[config.mk]
export PLATFORM = ihp-sg13g2
export DESIGN_NAME = morse_decoder
export DESIGN_NICKNAME = d
export VERILOG_FILES = /design/src/rtl/morse_decoder.sv
export SDC_FILE = /design/constraint.sdc
export NUM_CORES = 1
export LEC_CHECK = 0
export ABC_AREA = 1
export BUFFER_PORTS_ARGS = -buffer_cell sg13g2_buf_4
export CAP_MARGIN = 40
export CORE_UTILIZATION = 60
export DETAILED_ROUTE_END_ITERATION = 10
export GPL_TIMING_DRIVEN = 0
export PLACE_DENSITY = 0.93
export SLEW_MARGIN = 10
export SYNTH_ARGS = -nofsm -noshare
export SYNTH_HDL_FRONTEND = slang
export SYNTH_SLANG_ARGS = --single-unit
[constraint.sdc]
create_clock -name clk -period 2.4 [get_ports clk]
set_input_delay 0.48 -clock clk [delete_from_list [all_inputs] [get_ports clk]]
set_output_delay 0.48 -clock clk [all_outputs]
set_load 0.02 [all_outputs]
[src/rtl/morse_decoder.sv]
// morse_decoder
// Receive side of the Morse letter link. A single key/light level is
// synchronised, each mark and space is timed in units of COUNT_VAL clocks,
// marks are classified as dot or dash, and up to four symbols are collected
// per letter. When a space reaches GAP_UNITS units, the collected pattern is
// decoded to the 3-bit A..H letter code used by the transmitter's switches.
//
// Optional build macro: MORSE_DEC_GLITCH_FILTER_EN
//   defined   - a mark shorter than one unit is discarded. The FSM goes back
//               to IDLE when no symbols are held, otherwise to SPACE with a
//               fresh space count.
//   undefined - a mark shorter than one unit is classified as a dot.
//
// Output protocol: ltr_valid is a one-cycle strobe with no ready/back-pressure.
// ltr_code and ltr_err are valid while ltr_valid is high. ltr_code holds its
// value until the next strobe, so a slow consumer may also read it late.
// The FSM state is held in 'state' (type state_t), and busy mirrors state != IDLE.

module morse_decoder #(
  parameter int COUNT_VAL  = 9,
  parameter int CNT_W      = 25,
  parameter int DASH_UNITS = 2,
  parameter int GAP_UNITS  = 3
) (
  input  logic       clk,
  input  logic       reset_n,
  input  logic       key_in,
  output logic       ltr_valid,
  output logic [2:0] ltr_code,
  output logic       ltr_err,
  output logic [2:0] sym_len,
  output logic       busy
);

  typedef enum logic [1:0] {
    IDLE   = 2'd0,
    MARK   = 2'd1,
    SPACE  = 2'd2,
    DECODE = 2'd3
  } state_t;

  localparam logic [CNT_W-1:0] TICK_VAL = CNT_W'(COUNT_VAL - 1);
  localparam logic [2:0]       DASH_U   = 3'(DASH_UNITS);
  localparam logic [2:0]       GAP_LAST = 3'(GAP_UNITS - 1);
  localparam logic [2:0]       UNITS_MAX = 3'd7;
  localparam logic [2:0]       SYM_MAX  = 3'd4;

  state_t           state;
  logic             key_meta;
  logic             key_s;
  logic             key_d;
  logic [CNT_W-1:0] presc;
  logic [2:0]       units;
  logic [3:0]       sym_bits;
  logic             overflow;

  logic             rise;
  logic             fall;
  logic             timing;
  logic             tick;
  logic [2:0]       units_sat_inc;
  logic [2:0]       units_eff;
  logic             is_dash;
  logic             is_glitch;
  logic [3:0]       sym_bits_nxt;
  logic [2:0]       sym_len_nxt;
  logic             overflow_nxt;
  logic [2:0]       dec_code;
  logic             dec_err;

  // Two-flop synchroniser for the asynchronous key, plus a delay flop for edges
  always_ff @(posedge clk or negedge reset_n) begin
    if (!reset_n) begin
      key_meta <= 1'b0;
      key_s    <= 1'b0;
      key_d    <= 1'b0;
    end else begin
      key_meta <= key_in;
      key_s    <= key_meta;
      key_d    <= key_s;
    end
  end

  assign rise = key_s & ~key_d;
  assign fall = ~key_s & key_d;

  // Unit timing: the prescaler only runs while a mark or space is being timed
  always_comb begin
    timing        = (state == MARK) || (state == SPACE);
    tick          = timing && (presc == TICK_VAL);
    units_sat_inc = (units == UNITS_MAX) ? UNITS_MAX : units + 3'd1;
    // The unit completing on this very cycle counts toward the mark length,
    // so a mark of k*COUNT_VAL clocks is seen as exactly k units.
    units_eff     = tick ? units_sat_inc : units;
    is_dash       = (units_eff >= DASH_U);
    is_glitch     = (units_eff == 3'd0);
  end

  // Symbol accumulation: shift the new symbol in, or flag overflow past four
  always_comb begin
    sym_bits_nxt = sym_bits;
    sym_len_nxt  = sym_len;
    overflow_nxt = overflow;
    if (sym_len >= SYM_MAX) begin
      overflow_nxt = 1'b1;
    end else begin
      sym_bits_nxt = {sym_bits[2:0], is_dash};
      sym_len_nxt  = sym_len + 3'd1;
    end
  end

  // Letter lookup on (symbol count, symbol bits); 1 = dash, latest in bit 0
  always_comb begin
    dec_code = 3'b000;
    dec_err  = 1'b0;
    if (overflow) begin
      dec_err = 1'b1;
    end else begin
      case ({sym_len, sym_bits})
        {3'd2, 4'b0001}: dec_code = 3'd0; // A .-
        {3'd4, 4'b1000}: dec_code = 3'd1; // B -...
        {3'd4, 4'b1010}: dec_code = 3'd2; // C -.-.
        {3'd3, 4'b0100}: dec_code = 3'd3; // D -..
        {3'd1, 4'b0000}: dec_code = 3'd4; // E .
        {3'd4, 4'b0010}: dec_code = 3'd5; // F ..-.
        {3'd3, 4'b0110}: dec_code = 3'd6; // G --.
        {3'd4, 4'b0000}: dec_code = 3'd7; // H ....
        default:         dec_err  = 1'b1;
      endcase
    end
  end

  // Main FSM: state, unit timers, symbol register and registered letter outputs
  always_ff @(posedge clk or negedge reset_n) begin
    if (!reset_n) begin
      state     <= IDLE;
      presc     <= '0;
      units     <= 3'd0;
      sym_bits  <= 4'd0;
      sym_len   <= 3'd0;
      overflow  <= 1'b0;
      ltr_valid <= 1'b0;
      ltr_code  <= 3'd0;
      ltr_err   <= 1'b0;
    end else begin
      ltr_valid <= 1'b0;

      if (timing) begin
        if (tick) begin
          presc <= '0;
          units <= units_sat_inc;
        end else begin
          presc <= presc + 1'b1;
        end
      end

      case (state)
        IDLE: begin
          if (rise) begin
            state <= MARK;
            presc <= '0;
            units <= 3'd0;
          end
        end

        MARK: begin
          if (fall) begin
            presc <= '0;
            units <= 3'd0;
`ifdef MORSE_DEC_GLITCH_FILTER_EN
            if (is_glitch) begin
              // Sub-unit pulse: drop it; resume timing the space if a letter is open
              state <= (sym_len == 3'd0) ? IDLE : SPACE;
            end else begin
              state    <= SPACE;
              sym_bits <= sym_bits_nxt;
              sym_len  <= sym_len_nxt;
              overflow <= overflow_nxt;
            end
`else
            state    <= SPACE;
            sym_bits <= sym_bits_nxt;
            sym_len  <= sym_len_nxt;
            overflow <= overflow_nxt;
`endif
          end
        end

        SPACE: begin
          // A new mark takes priority over the gap expiring on the same cycle
          if (rise) begin
            state <= MARK;
            presc <= '0;
            units <= 3'd0;
          end else if (tick && (units == GAP_LAST)) begin
            state <= DECODE;
          end
        end

        DECODE: begin
          ltr_valid <= 1'b1;
          ltr_code  <= dec_code;
          ltr_err   <= dec_err;
          sym_bits  <= 4'd0;
          sym_len   <= 3'd0;
          overflow  <= 1'b0;
          presc     <= '0;
          units     <= 3'd0;
          state     <= rise ? MARK : IDLE;
        end

        default: state <= IDLE;
      endcase
    end
  end

`ifndef MORSE_DEC_GLITCH_FILTER_EN
  // Without the filter a sub-unit mark is simply a dot; is_glitch is unused.
  logic unused_glitch;
  assign unused_glitch = is_glitch;
`endif

  assign busy = (state != IDLE);

endmodule

==> After elaboration in Yosys (flattened, before gate mapping) <==
Index checks and enable logic that the tools add are counted.
{ "classes": {"bitwise": 4, "multipliers": 0, "mux": 31, "n_reduce_logical": 11, "n_shift": 0, "eq_ne": 19, "order_cmp": 2, "div": 0, "add_sub_neg": 3} }
{ "ops": {"columns": ["operator", "count"], "rows": [
  ["25-bit two-way mux", 4],
  ["25-bit one-hot mux with 3 select lines", 1],
  ["7-bit equality test, second input constant", 4],
  ["25-bit by 1-bit adder with 25-bit output, second input constant", 1],
  ["25-bit by 4-bit equality test with 1-bit output, second input constant", 1],
  ["3-bit two-way mux", 8],
  ["7-bit by 6-bit equality test with 1-bit output, second input constant", 3],
  ["3-bit one-hot mux with 7 select lines", 1],
  ["3-bit one-hot mux with 3 select lines", 1],
  ["3-bit AND reduction", 3],
  ["2-bit two-way mux", 4],
  ["4-bit two-way mux", 2],
  ["2-bit one-hot mux with 4 select lines", 1],
  ["4-bit one-hot mux with 2 select lines", 1],
  ["8-bit OR reduction", 1],
  ["7-bit by 5-bit equality test with 1-bit output, second input constant", 1],
  ["3-bit by 1-bit adder with 3-bit output, second input constant", 2],
  ["1-bit two-way mux", 6],
  ["2-bit inequality test, second input constant", 3],
  ["3-bit one-hot mux with 2 select lines", 1],
  ["2-bit equality test, second input constant", 2],
  ["2-bit nonzero test", 2],
  ["3-bit by 2-bit equality test with 1-bit output, second input constant", 1],
  ["3-bit equality test, second input constant", 1],
  ["other kinds (12)", 15]
]} }
{ "totals": {"word_cells": 82, "output_inout_bits": 9, "ram_bits": 0, "latch_bits": 0, "mem_count": 0, "ff_bits": 46, "mem_bits_ro": 0} }

==> Longest topological paths before layout <==
Gate-level depths: netlist of run 1.
{ "depth": {"word_depth": 8, "depth_mapped": 12} }

==> Worst setup path before layout of run 1 <==
OpenSTA, ideal clock, no wires.
{ "synth_timing": {"path_type": "register to register", "startpoint": "reg state[1]", "endpoint": "reg presc[22]", "arrival_time_ns": 1.690, "stages_incl_launch_ff": 13, "required_ns": 2.281, "setup_slack_ns": 0.591, "synth_period_minus_slack_ns": 1.809, "cell_sequence": "dfrbpq_1 xor2_1 nand4_1 nor3_2 nand4_1 nor3_2 nand4_1 nor3_2 nand3_1 nor3_2 nand2_2 nand2_2 nor2b_2"} }
{ "synth_between": {"elab_chain_len": 7, "elab_cells_between_ends": 12, "cone_classes": "eq/ne: 3; mux: 5; reduce/logical: 4"} }
{ "synth_rtl": {"columns": ["item", "line_no", "text"], "rows": [
  ["start, declared", "48", "state_t state;"],
  ["start signal, assigned", "209", "state <= rise ? MARK : IDLE;"],
  ["2-bit by 1-bit equality test with 1-bit output / 2-bit equality test (equally long branches)", "89, 157", null],
  ["1-bit logical OR", "89", "timing = (state == MARK) || (state == SPACE);"],
  ["1-bit logical AND", "90", "tick = timing && (presc == TICK_VAL);"],
  ["25-bit two-way mux", "149", "if (tick) begin"],
  ["25-bit two-way mux", "148", "if (timing) begin"],
  ["25-bit two-way mux (on tied branches)", "167, 159, 191", null],
  ["25-bit one-hot mux with 3 select lines *", "157", "case (state)"],
  ["end signal, assigned", "153", "presc <= presc + 1'b1;"],
  ["end, declared", "52", "logic [CNT_W-1:0] presc;"]
]} }
Every way passes the cells marked *; elsewhere a longest branch is shown, timed or not.
A chain may end at the register's enable or synchronous reset.

==> Worst setup path after layout of run 1 <==
{ "layout_timing": {"startpoint": "reg state[1]", "endpoint": "reg presc[23]"} }
Same word-level chain as after synthesis.

==> reports/qor.csv, run 1 <==
stage,metric,value,unit
die,die_h,118,um
critical_path,rrSetupSlack,0.21,ns
critical_path,cp_max_fo,6,
power_and_ir_drop,powerDensity,432,nW/um2
grt,grt_pass1_wl,11.1,mm
logic_synthesis,syn_nets,281,
clock_tree,hold_buffers,0,
clock_tree,cts_root_buf,buf_4,
clock_tree,clk_pin_slew_worst_paths,0.05,ns
power_and_ir_drop,p_leak,147,nW
power_and_ir_drop,ir_drop,2.76,mV
cells_and_area,layout.nets,318,
sta,rsz0062_at_grt,false,
grt,grt_start_max_net_pins,9,
clock_tree,clkSinkCount,46,
critical_path,crit_required,2.50,ns
placed_design,place.gp.congestion,0.465,
critical_path,critical_path_class,register to register,
cells_and_area,design_area,4570,um2
logic_synthesis,synth_top_cell_by_area,dfrbpq_1,
critical_path,r2r_start,state[1],
clock_tree,cts-buffers-inserted,9,
critical_path,startpoint,state[1],
sta,layout_min_cycle_time,2.19,ns
clock_tree,cts-htree-levels,3,
critical_path,reg2regPathDepth,13,
die,num_tap_cells,0,
grt,grt-busiest-layer,Metal2,
sta,setup_tns,0,ns
placed_design,pre_cts_ws,0.241,ns
grt,grt_pass1_vias,1879,
detailed_routing,drtAntennaViolNets,0,
logic_synthesis,netlist_instances,278,
cells_and_area,ff_latch_area,2250,um2
sta,max_freq,0.457,GHz
grt,grt_util_metal4,0.00103,
grt,use_metal3,0.102,
sta,setup_ws,0.211,ns
logic_synthesis,yosys.cell_types.count,21,
grt,antenna_found_initial,0,
critical_path,arrival,2.29,ns
die,dieArea,14000,um2
clock_tree,cts.path.max_buffers,2,
hold_path,hp-class,register to register,
hold_path,min_path_cells,0,
clock_tree,cts_tree,done,
status,status,finished clean,
sta,finalMaxSlewViolations,0,
job,maxCapViolations,0,
sta,finalSetupViolCount,0,
hold_path,min_to,key_s,
critical_path,reg2reg_to,presc[23],
sta,hold_viol,0,
logic_synthesis,ys_ff_latch,46,
logic_synthesis,seq_area_frac_synth,0.543,
hold_path,min-delay-start,key_meta,
logic_synthesis,synthTopCellsByArea,"dfrbpq_1 54%, nor2_1 8.7%, inv_1 6.8%",
detailed_routing,first_iter_violations,150,
placed_design,dpl.hpwl,4.95,mm
placed_design,numPortBuffers,11,
die,core_area,6550,um2
die,rows,21,
logic_synthesis,syn_area_per_cell,14.9,um2
grt,grt_use_total,0.0707,
die,floorplan.initialDensity,0.633,
critical_path,cp-end-kind,register,
detailed_routing,drt_first_pass_iters,4,
placed_design,dpl_cell_area,4390,um2
grt,grtUsagemetal2,0.191,
cells_and_area,multi_input_area,1610,um2
grt,grt_overflow,0,
detailed_routing,wl,6.53,mm
cells_and_area,n_antenna_cell,0,
detailed_routing,remaining_drc_errors,0,
die,die_width,118,um
sta,slew_headroom,0.906,
cells_and_area,nFillCells,301,
sta,finClkSkew,0.00703,ns
logic_synthesis,synthesis.area,4150,um2
sta,tightest_slew,0.235,ns
logic_synthesis,synth_top_area_frac,0.543,
cells_and_area,drive_gt1_frac,0.108,
critical_path,start_kind,register,
cells_and_area,area_delta_synth_final,10.2,%
sta,drv_fanout,0,
die,design.portCount,12,
sta,post-route-period-util,0.912,
logic_synthesis,yosysWarnings,1,
detailed_routing,wl_per_cell,20.7,um
detailed_routing,dr_total_vias,1962,
detailed_routing,vias_per_cell,6.23,
clock_tree,clk_latency,0.23,ns
## where the power goes
group          switching [mW]  internal, mW  total, mW
clock                   0.164         0.140      0.304
combinational           0.256         0.169      0.425
sequential             0.0673          1.18       1.25
total                   0.487          1.49       1.98
## layout make-up
class / count / share of cell area
Inverter: 52 / 0.0619
Buffer: 2 / 0.00317
Clock buffer: 9 / 0.0286
Clock inverter: 2 / 0.00238
Timing Repair Buffer: 26 / 0.0599
Sequential cell: 46 / 0.493
Multi-Input combinational cell: 178 / 0.351
## placed cells by master, fill, tap and decap left out, drive strengths merged, types with 2 or more instances in the layout
cell    count
inv        54
nor3       36
nand3      10
buf        37
nor4        8
nand2      27
nor2b       2
a22oi       2
nand4      13
nor2       50
a21oi       9
dfrbpq     46
o21ai      15
nand2b      2
## routing by layer
metal | share of wire | wire length [um]
Metal4 | 0.044 | 288
Metal3 | 0.42 | 2760
Metal5 | 0 | 0
Metal2 | 0.53 | 3490
## Yosys cell counts
cell and n:
a21o_1 1, a21oi_1 9, a22oi_1 2, buf_1 2
dfrbpq_1 46, inv_1 52, nand2_1 25, nand2_2 2
nand2b_1 2, nand3_1 10, nand4_1 13, nor2_1 50
nor2b_1 1, nor2b_2 1, nor3_1 29, nor3_2 7
nor4_1 8, o21ai_1 15, or4_1 1, xnor2_1 1
xor2_1 1
## metrics by stage
step	hold WS [ns]	total power [mW]	std cells	util
2_1_floorplan	0.184	1.51	278	-
3_3_place_gp	0.188	1.66	289	0.658
3_5_place_dp	0.188	1.69	300	0.670
4_1_cts	0.207	1.98	311	0.691
5_1_grt	0.214	2.07	315	0.698
6_report	0.203	1.98	315	0.698
## how the worst max path moves through the flow
stage | end | slack [ns] | cells past startpoint
6_report | presc[23] | 0.21 | 13
4_1_cts | presc[23] | 0.18 | 11
3_5_place_dp | presc[22] | 0.24 | 12
2_1_floorplan | presc[22] | 0.59 | 12
5_1_grt | presc[22] | 0.02 | 14
3_3_place_gp | presc[22] | 0.32 | 12
## critical path: stages, from the launching register on
cell and delay (ns):
dfrbpq_1 0.26, xor2_1 0.21, nand4_1 0.14, buf_2 0.12, nor3_2 0.11, nand4_1 0.19, nor3_2 0.14, nand4_1 0.13
buf_2 0.11, nor3_2 0.10, nand3_1 0.11, nor3_2 0.20, a21oi_1 0.14, nor2_1 0.08
## sequential cells by signal, summed over array words and instances, names as in the netlist
register and count:
sym_len 3, key_meta 1, ltr_valid 1, sym_bits 4
overflow 1, key_s 1, key_d 1, state 2
ltr_err 1, presc 25, units 3, ltr_code 3
## cells by family after synthesis
| logic type | synth area share |
|---|---|
| buf+inv | 0.0717 |
| compound gates | 0.0608 |
| simple gates | 0.317 |
| xor+xnor | 0.00700 |
| flops | 0.543 |
## what timing repair did
| item | CTS | global route |
|---|---|---|
| setup buffers | 0 | 4 |
| endpoints found under the setup margin | 0 | 6 |
| resized for setup | 0 | 1 |
| endpoints found under the hold margin | 0 | 0 |
No activity file was read; power rests on OpenSTA's default activity.
==> run 2: changes to the inputs <==
--- a/config.mk
+++ b/config.mk
@@ -9,6 +9,7 @@
 export BUFFER_PORTS_ARGS = -buffer_cell sg13g2_buf_4
 export CAP_MARGIN = 40
 export CORE_UTILIZATION = 60
+export CTS_CLUSTER_DIAMETER = 50
 export DETAILED_ROUTE_END_ITERATION = 10
 export GPL_TIMING_DRIVEN = 0
 export PLACE_DENSITY = 0.93
==> constraint.sdc (replaced) <==
create_clock -name clk -period 2.3 [get_ports clk]
set_input_delay 0.46 -clock clk [delete_from_list [all_inputs] [get_ports clk]]
set_output_delay 0.46 -clock clk [all_outputs]
set_load 0.02 [all_outputs]
==> run 2 against run 1 <==
Fmax is 0.18% lower. Power is 5.5% higher. Global-route usage stayed put. Clock power is 4% higher. Core utilization is 0.89 points higher. Cell count is 2.5% higher.
==> reports/qor.csv, run 2 (synthesis results as in run 1) <==
stage,metric,value,unit,change
sta,layout_min_cycle_time,2.19,ns,about the same
sta,drv_fanout,0,,unchanged
sta,post-route-period-util,0.954,,was 0.912
cells_and_area,n_antenna_cell,0,,unchanged
detailed_routing,wl_per_cell,20.7,um,about the same
power_and_ir_drop,p_leak,145,nW,was 147 nW
power_and_ir_drop,pwr-share-comb,0.224,,was 0.215
grt,grt_overflow,0,,unchanged
die,floorplan.initialDensity,0.633,,unchanged
clock_tree,clk_pin_slew_worst_paths,0.05,ns,about the same
grt,grt_pass1_wl,11.1,mm,unchanged
clock_tree,clkSinkCount,46,,unchanged
clock_tree,cts-htree-levels,3,,unchanged
clock_tree,cts_root_buf,buf_4,,unchanged
sta,slew_headroom,0.904,,was 0.906
cells_and_area,layout_top_registers,"presc x25, sym_bits x4",,unchanged
grt,grt_start_max_net_pins,9,,unchanged
grt,grt_pass1_vias,1879,,unchanged
critical_path,crit_required,2.40,ns,was 2.50 ns
cells_and_area,area_delta_synth_final,11.6,%,was 10.2%
cells_and_area,largest_reg_flops,25,,unchanged
detailed_routing,drt_first_pass_iters,4,,unchanged
cells_and_area,multi_input_area,1610,um2,unchanged
critical_path,start_kind,register,,unchanged
die,die_width,118,um,unchanged
power_and_ir_drop,ir_drop,2.89,mV,was 2.76 mV
sta,setup_ws,0.107,ns,was 0.211 ns
power_and_ir_drop,swShare,0.249,,was 0.246
placed_design,dpl.hpwl,4.95,mm,unchanged
critical_path,startpoint,state[0],,was state[1]
grt,antenna_found_initial,0,,unchanged
grt,grt_use_total,0.0707,,unchanged
critical_path,cp-end-kind,register,,unchanged
die,rows,21,,unchanged
cells_and_area,design_area,4630,um2,was 4570 um2
detailed_routing,vias_per_cell,6.24,,was 6.23
clock_tree,hold_buffers,0,,unchanged
critical_path,rrSetupSlack,0.11,ns,was 0.21 ns
clock_tree,cts-buffers-inserted,9,,unchanged
die,dieArea,14000,um2,unchanged
die,design.portCount,12,,unchanged
sta,setup_tns,0,ns,unchanged
placed_design,dpl_cell_area,4390,um2,unchanged
status,status,finished clean,,unchanged
power_and_ir_drop,pwr-share-seq,0.624,,was 0.631
cells_and_area,max_flop_register,presc,,unchanged
critical_path,arrival,2.29,ns,about the same
power_and_ir_drop,power.switching,0.520,mW,was 0.487 mW
critical_path,cp_max_fo,6,,unchanged
cells_and_area,nFillCells,297,,was 301
critical_path,crit_end,presc[20],,was presc[23]
power_and_ir_drop,p_int,1.57,mW,was 1.49 mW
die,core_area,6550,um2,unchanged
die,die_h,118,um,unchanged
critical_path,reg2reg_to,presc[20],,was presc[23]
cells_and_area,drive_gt1_frac,0.105,,was 0.108
power_and_ir_drop,powerDensity,451,nW/um2,was 432 nW/um2
critical_path,r2r_start,state[0],,was state[1]
sta,finalSetupViolCount,0,,unchanged
sta,finClkSkew,0.00688,ns,was 0.00703 ns
job,maxCapViolations,0,,unchanged
hold_path,min_path_cells,0,,unchanged
cells_and_area,final_cell_mix,"54 x inv_1, 50 x nor2_1, 46 x dfrbpq_1, 28 x nor3_1, 25 x nand2_1",,unchanged
hold_path,hp-class,register to register,,unchanged
sta,finalMaxSlewViolations,0,,unchanged
cells_and_area,layout.nets,326,,was 318
cells_and_area,ff_latch_area,2250,um2,unchanged
critical_path,reg2regPathDepth,14,,was 13
detailed_routing,remaining_drc_errors,0,,unchanged
placed_design,place.gp.congestion,0.465,,unchanged
detailed_routing,drtAntennaViolNets,0,,unchanged
sta,hold_viol,0,,unchanged
placed_design,numPortBuffers,11,,unchanged
detailed_routing,wl,6.70,mm,was 6.53 mm
detailed_routing,first_iter_violations,128,,was 150
critical_path,critical_path_class,register to register,,unchanged
cells_and_area,layout_commonest_cell,inv_1,,unchanged
die,num_tap_cells,0,,unchanged
clock_tree,cts_tree,done,,unchanged
power_and_ir_drop,power_frac_clock,0.152,,was 0.154
power_and_ir_drop,p_total,2.09,mW,was 1.98 mW
clock_tree,clk_latency,0.23,ns,about the same
sta,tightest_slew,0.241,ns,was 0.235 ns
sta,max_freq,0.456,GHz,was 0.457 GHz
detailed_routing,dr_total_vias,2017,,"was 1,962"
clock_tree,cts.path.max_buffers,2,,unchanged
placed_design,pre_cts_ws,0.141,ns,was 0.241 ns
run 2: final cells by class:
type / instances / share of cell area
Inverter: 52 / 0.0611
Buffer: 2 / 0.00313
Multi-Input combinational cell: 178 / 0.347
Sequential cell: 46 / 0.487
Clock buffer: 9 / 0.0282
Clock inverter: 2 / 0.00235
Timing Repair Buffer: 34 / 0.0717
run 2: critical path: stages (launching register included):
cell,delay [ns]
dfrbpq_1,0.26
xor2_1,0.18
nand4_1,0.13
buf_2,0.12
nor3_2,0.11
nand4_1,0.19
nor3_2,0.15
nand4_1,0.13
buf_2,0.12
nor3_2,0.10
nand3_1,0.12
nor3_2,0.22
buf_1,0.12
nor2_1,0.03
nor3_1,0.08
run 2: power groups by stage:
stage | logic, mW | registers, mW | clock network [mW]
after global routing | 0.522 | 1.31 | 0.354
after CTS | 0.445 | 1.30 | 0.321
after floorplan | 0.246 | 1.33 | 0
after global placement | 0.417 | 1.31 | 0
after detailed placement | 0.442 | 1.32 | 0
final | 0.467 | 1.30 | 0.317
run 2: layer usage:
layer | track usage | wire length [um]
Metal5 | 0 | 0
Metal4 | 0.00103 | 387
Metal3 | 0.102 | 2810
Metal2 | 0.191 | 3500
run 2: timing repair:
action | CTS | global route
gates resized for setup | 0 | 1
setup buffers | 0 | 12
setup endpoints to repair | 0 | 7
run 2: worst min path at each step:
stage	start	endpoint
after global routing	key_meta	key_s
final	key_meta	key_s
after global placement	key_meta	key_s
after floorplan	key_meta	key_s
after CTS	key_meta	key_s
after detailed placement	key_meta	key_s
run 2: through the flow:
| stage | utilization | std cells | hold WS, ns |
|---|---|---|---|
| 2_1_floorplan | - | 278 | 0.184 |
| 6_report | 0.707 | 323 | 0.203 |
| 5_1_grt | 0.707 | 323 | 0.214 |
| 3_5_place_dp | 0.670 | 300 | 0.188 |
| 3_3_place_gp | 0.658 | 289 | 0.188 |
| 4_1_cts | 0.691 | 311 | 0.207 |
==> run 3: changes to the inputs <==
--- a/config.mk
+++ b/config.mk
@@ -12,7 +12,7 @@
 export CTS_CLUSTER_DIAMETER = 50
 export DETAILED_ROUTE_END_ITERATION = 10
 export GPL_TIMING_DRIVEN = 0
-export PLACE_DENSITY = 0.93
+export PLACE_DENSITY = 0.81
 export SLEW_MARGIN = 10
 export SYNTH_ARGS = -nofsm -noshare
 export SYNTH_HDL_FRONTEND = slang
==> run 3 against run 2 <==
Combinational power down 4%. Wire length is 3.3% lower. Highest routed layer unchanged. Cell count is 3.4% higher. Fmax increased by 2.9%. Via count decreased by 1.1%. Clock power is essentially flat. Critical path depth rose by 5.
==> reports/qor.csv, run 3 (synthesis results as in run 1) <==
stage,metric,value,unit,change
placed_design,dpl.hpwl,4.74,mm,was 4.95 mm
grt,grt_pass1_vias,1943,,"was 1,879"
grt,antenna_found_initial,0,,unchanged
clock_tree,cts_tree,done,,unchanged
sta,max_freq,0.469,GHz,was 0.456 GHz
critical_path,cp-end-kind,register,,unchanged
clock_tree,hold_buffers,0,,unchanged
power_and_ir_drop,power.switching,0.504,mW,was 0.520 mW
clock_tree,cts-htree-levels,3,,unchanged
power_and_ir_drop,ir_drop,3.11,mV,was 2.89 mV
cells_and_area,n_antenna_cell,0,,unchanged
critical_path,reg2regPathDepth,19,,was 14
die,rows,21,,unchanged
detailed_routing,vias_per_cell,5.97,,was 6.24
placed_design,dp.cells,300,,unchanged
detailed_routing,remaining_drc_errors,0,,unchanged
cells_and_area,drive_gt1_frac,0.102,,was 0.105
die,floorplan.initialDensity,0.633,,unchanged
sta,drv_fanout,0,,unchanged
cells_and_area,max_flop_register,presc,,unchanged
critical_path,crit_required,2.40,ns,about the same
critical_path,crit_buf_inv,12,,was 3
critical_path,path_cells,xor2_1 > nand4_1 > nor3_2 > nand4_1 > buf_1 > buf_1 > buf_1 > buf_1 > buf_1 > buf_1 > buf_1 > buf_1 > buf_1 > buf_1 > buf_1 > buf_1 > nor2_1 > nor2_1 > nor3_1,,was xor2_1 > nand4_1 > buf_2 > nor3_2 > nand4_1 > nor3_2 > nand4_1 > buf_2 > nor3_2 > nand3_1 > nor3_2 > buf_1 > nor2_1 > nor3_1
critical_path,cp_top_family,buffers and inverters,,was simple AND/OR/NAND/NOR gates
critical_path,reg2reg_to,presc[9],,was presc[20]
hold_path,min-delay-start,key_meta,,unchanged
die,dieArea,14000,um2,unchanged
die,core_area,6550,um2,unchanged
power_and_ir_drop,pwr-share-comb,0.216,,was 0.224
detailed_routing,first_iter_violations,107,,was 128
clock_tree,clk_pin_slew_worst_paths,0.05,ns,about the same
clock_tree,cts_root_buf,buf_4,,unchanged
clock_tree,cts.path.max_buffers,2,,unchanged
critical_path,cp_max_fo,6,,unchanged
sta,finalMaxSlewViolations,0,,unchanged
detailed_routing,drt_first_pass_iters,4,,unchanged
placed_design,place.gp.congestion,0.451,,was 0.465
grt,grt_use_total,0.0674,,was 0.0707
clock_tree,cts-buffers-inserted,9,,unchanged
sta,finClkSkew,0.00585,ns,was 0.00688 ns
power_and_ir_drop,p_int,1.57,mW,about the same
detailed_routing,wl_metal4,183,um,was 387 um
power_and_ir_drop,power_frac_clock,0.153,,was 0.152
detailed_routing,dr_total_vias,1995,,"was 2,017"
clock_tree,clkSinkCount,46,,unchanged
critical_path,slowest_stage,dfrbpq_2,,was dfrbpq_1
power_and_ir_drop,powerDensity,439,nW/um2,was 451 nW/um2
power_and_ir_drop,p_total,2.07,mW,was 2.09 mW
detailed_routing,drtAntennaViolNets,0,,unchanged
hold_path,min_to,key_s,,unchanged
hold_path,min_path_cells,0,,unchanged
cells_and_area,layout_top_registers,"presc x25, sym_bits x4",,unchanged
sta,layout_min_cycle_time,2.13,ns,was 2.19 ns
critical_path,rrSetupSlack,0.17,ns,was 0.11 ns
sta,post-route-period-util,0.927,,was 0.954
die,design.portCount,12,,unchanged
cells_and_area,layout_commonest_cell,inv_1,,unchanged
cells_and_area,final_cells,334,,was 323
grt,grt_start_max_net_pins,9,,unchanged
sta,tightest_slew,0.242,ns,was 0.241 ns
grt,grt_overflow,0,,unchanged
detailed_routing,wl_per_cell,19.4,um,was 20.7 um
die,num_tap_cells,0,,unchanged
die,die_width,118,um,unchanged
job,maxCapViolations,0,,unchanged
grt,grt_pass1_wl,10.5,mm,was 11.1 mm
power_and_ir_drop,pwr-share-seq,0.630,,was 0.624
power_and_ir_drop,p_leak,135,nW,was 145 nW
cells_and_area,final_cell_mix,"54 x inv_1, 50 x nor2_1, 44 x dfrbpq_1, 36 x buf_1, 27 x nor3_1",,"was 54 x inv_1, 50 x nor2_1, 46 x dfrbpq_1, 28 x nor3_1, 25 x nand2_1"
cells_and_area,layout.nets,337,,was 326
cells_and_area,area_delta_synth_final,13.6,%,was 11.6%
cells_and_area,largest_reg_flops,25,,unchanged
critical_path,crit_path_max_incr_delay,0.23,ns,was 0.26 ns
status,status,finished clean,,unchanged
sta,hold_viol,0,,unchanged
die,die_h,118,um,unchanged
power_and_ir_drop,swShare,0.244,,was 0.249
sta,finalSetupViolCount,0,,unchanged
critical_path,path_common_cell,buf_1,,was nor3_2
detailed_routing,wl_metal2,3.38,mm,was 3.50 mm
hold_path,hp-class,register to register,,unchanged
clock_tree,clk_latency,0.23,ns,about the same
detailed_routing,wl_metal3,2.91,mm,was 2.81 mm
critical_path,arrival,2.23,ns,was 2.29 ns
placed_design,numPortBuffers,11,,unchanged
sta,slew_headroom,0.904,,about the same
critical_path,start_kind,register,,unchanged
critical_path,critical_path_class,register to register,,unchanged
critical_path,r2r_start,state[0],,unchanged
sta,hold_slack,0.196,ns,was 0.203 ns
detailed_routing,wl,6.47,mm,was 6.70 mm
[run 3: cell count changes in the layout (fill, tap and decap cells not counted)]
cell,delta
dfrbpq_1,-2
nor3_1,-1
dfrbpq_2,+2
buf_1,+14
buf_2,-3
nor3_2,+1
[run 3: worst register-to-register path, stage delays in order (launching register included)]
cell      delay (ns)
dfrbpq_2        0.23
xor2_1          0.17
nand4_1         0.23
nor3_2          0.16
nand4_1         0.19
buf_1           0.11
buf_1           0.07
buf_1           0.07
buf_1           0.06
buf_1           0.06
buf_1           0.06
buf_1           0.06
buf_1           0.07
buf_1           0.07
buf_1           0.07
buf_1           0.07
buf_1           0.07
nor2_1          0.08
nor2_1          0.05
nor3_1          0.08
[run 3: how the worst max path moves through the flow]
stage,from,endpoint,slack (ns),depth (start not counted)
after floorplan,state[1],presc[22],0.49,12
after global placement,state[1],presc[22],0.21,12
after detailed placement,state[1],presc[22],0.11,12
after CTS,state[1],presc[22],0.09,12
after global routing,state[0],presc[9],-0.03,19
final,state[0],presc[9],0.17,19
[run 3: cell type report]
type,count,area [um2]
flip-flops and latches,46,2260
fillers,319,1840
multi-input cells,178,1610
repair buffers,45,406
inverters,52,283
clock buffers,9,131
plain buffers,2,14.5
clock inverters,2,10.9
[run 3: per-layer routing]
layer | up-vias | global-route usage | share of wire
Metal1 | 1063 | - | -
Metal2 | 900 | 0.168 | 0.52
Metal3 | 32 | 0.109 | 0.45
Metal4 | 0 | 0 | 0.028
Metal5 | - | 0 | 0
[run 3: per-stage QoR]
| stage | setup TNS [ns] | worst slack (ns) | utilization | area (um2) |
|---|---|---|---|---|
| 6_report | 0 | 0.168 | 0.720 | 4720 |
| 5_1_grt | -0.0899 | -0.0256 | 0.720 | 4720 |
| 4_1_cts | 0 | 0.0897 | 0.691 | 4530 |
| 3_5_place_dp | 0 | 0.114 | 0.670 | 4390 |
| 3_3_place_gp | 0 | 0.206 | 0.658 | 4310 |
| 2_1_floorplan | 0 | 0.491 | - | 4150 |
[run 3: timing repair]
| item | in CTS | in global routing |
|---|---|---|
| resized for setup | 0 | 4 |
| endpoints found under the setup margin | 0 | 7 |
| setup buffers | 0 | 23 |
[run 3: power by group through the flow]
stage	registers (mW)	logic, mW	clock network, mW
final	1.31	0.448	0.317
after global placement	1.31	0.418	0
after CTS	1.30	0.439	0.323
after global routing	1.31	0.505	0.361
after detailed placement	1.32	0.437	0
after floorplan	1.33	0.246	0
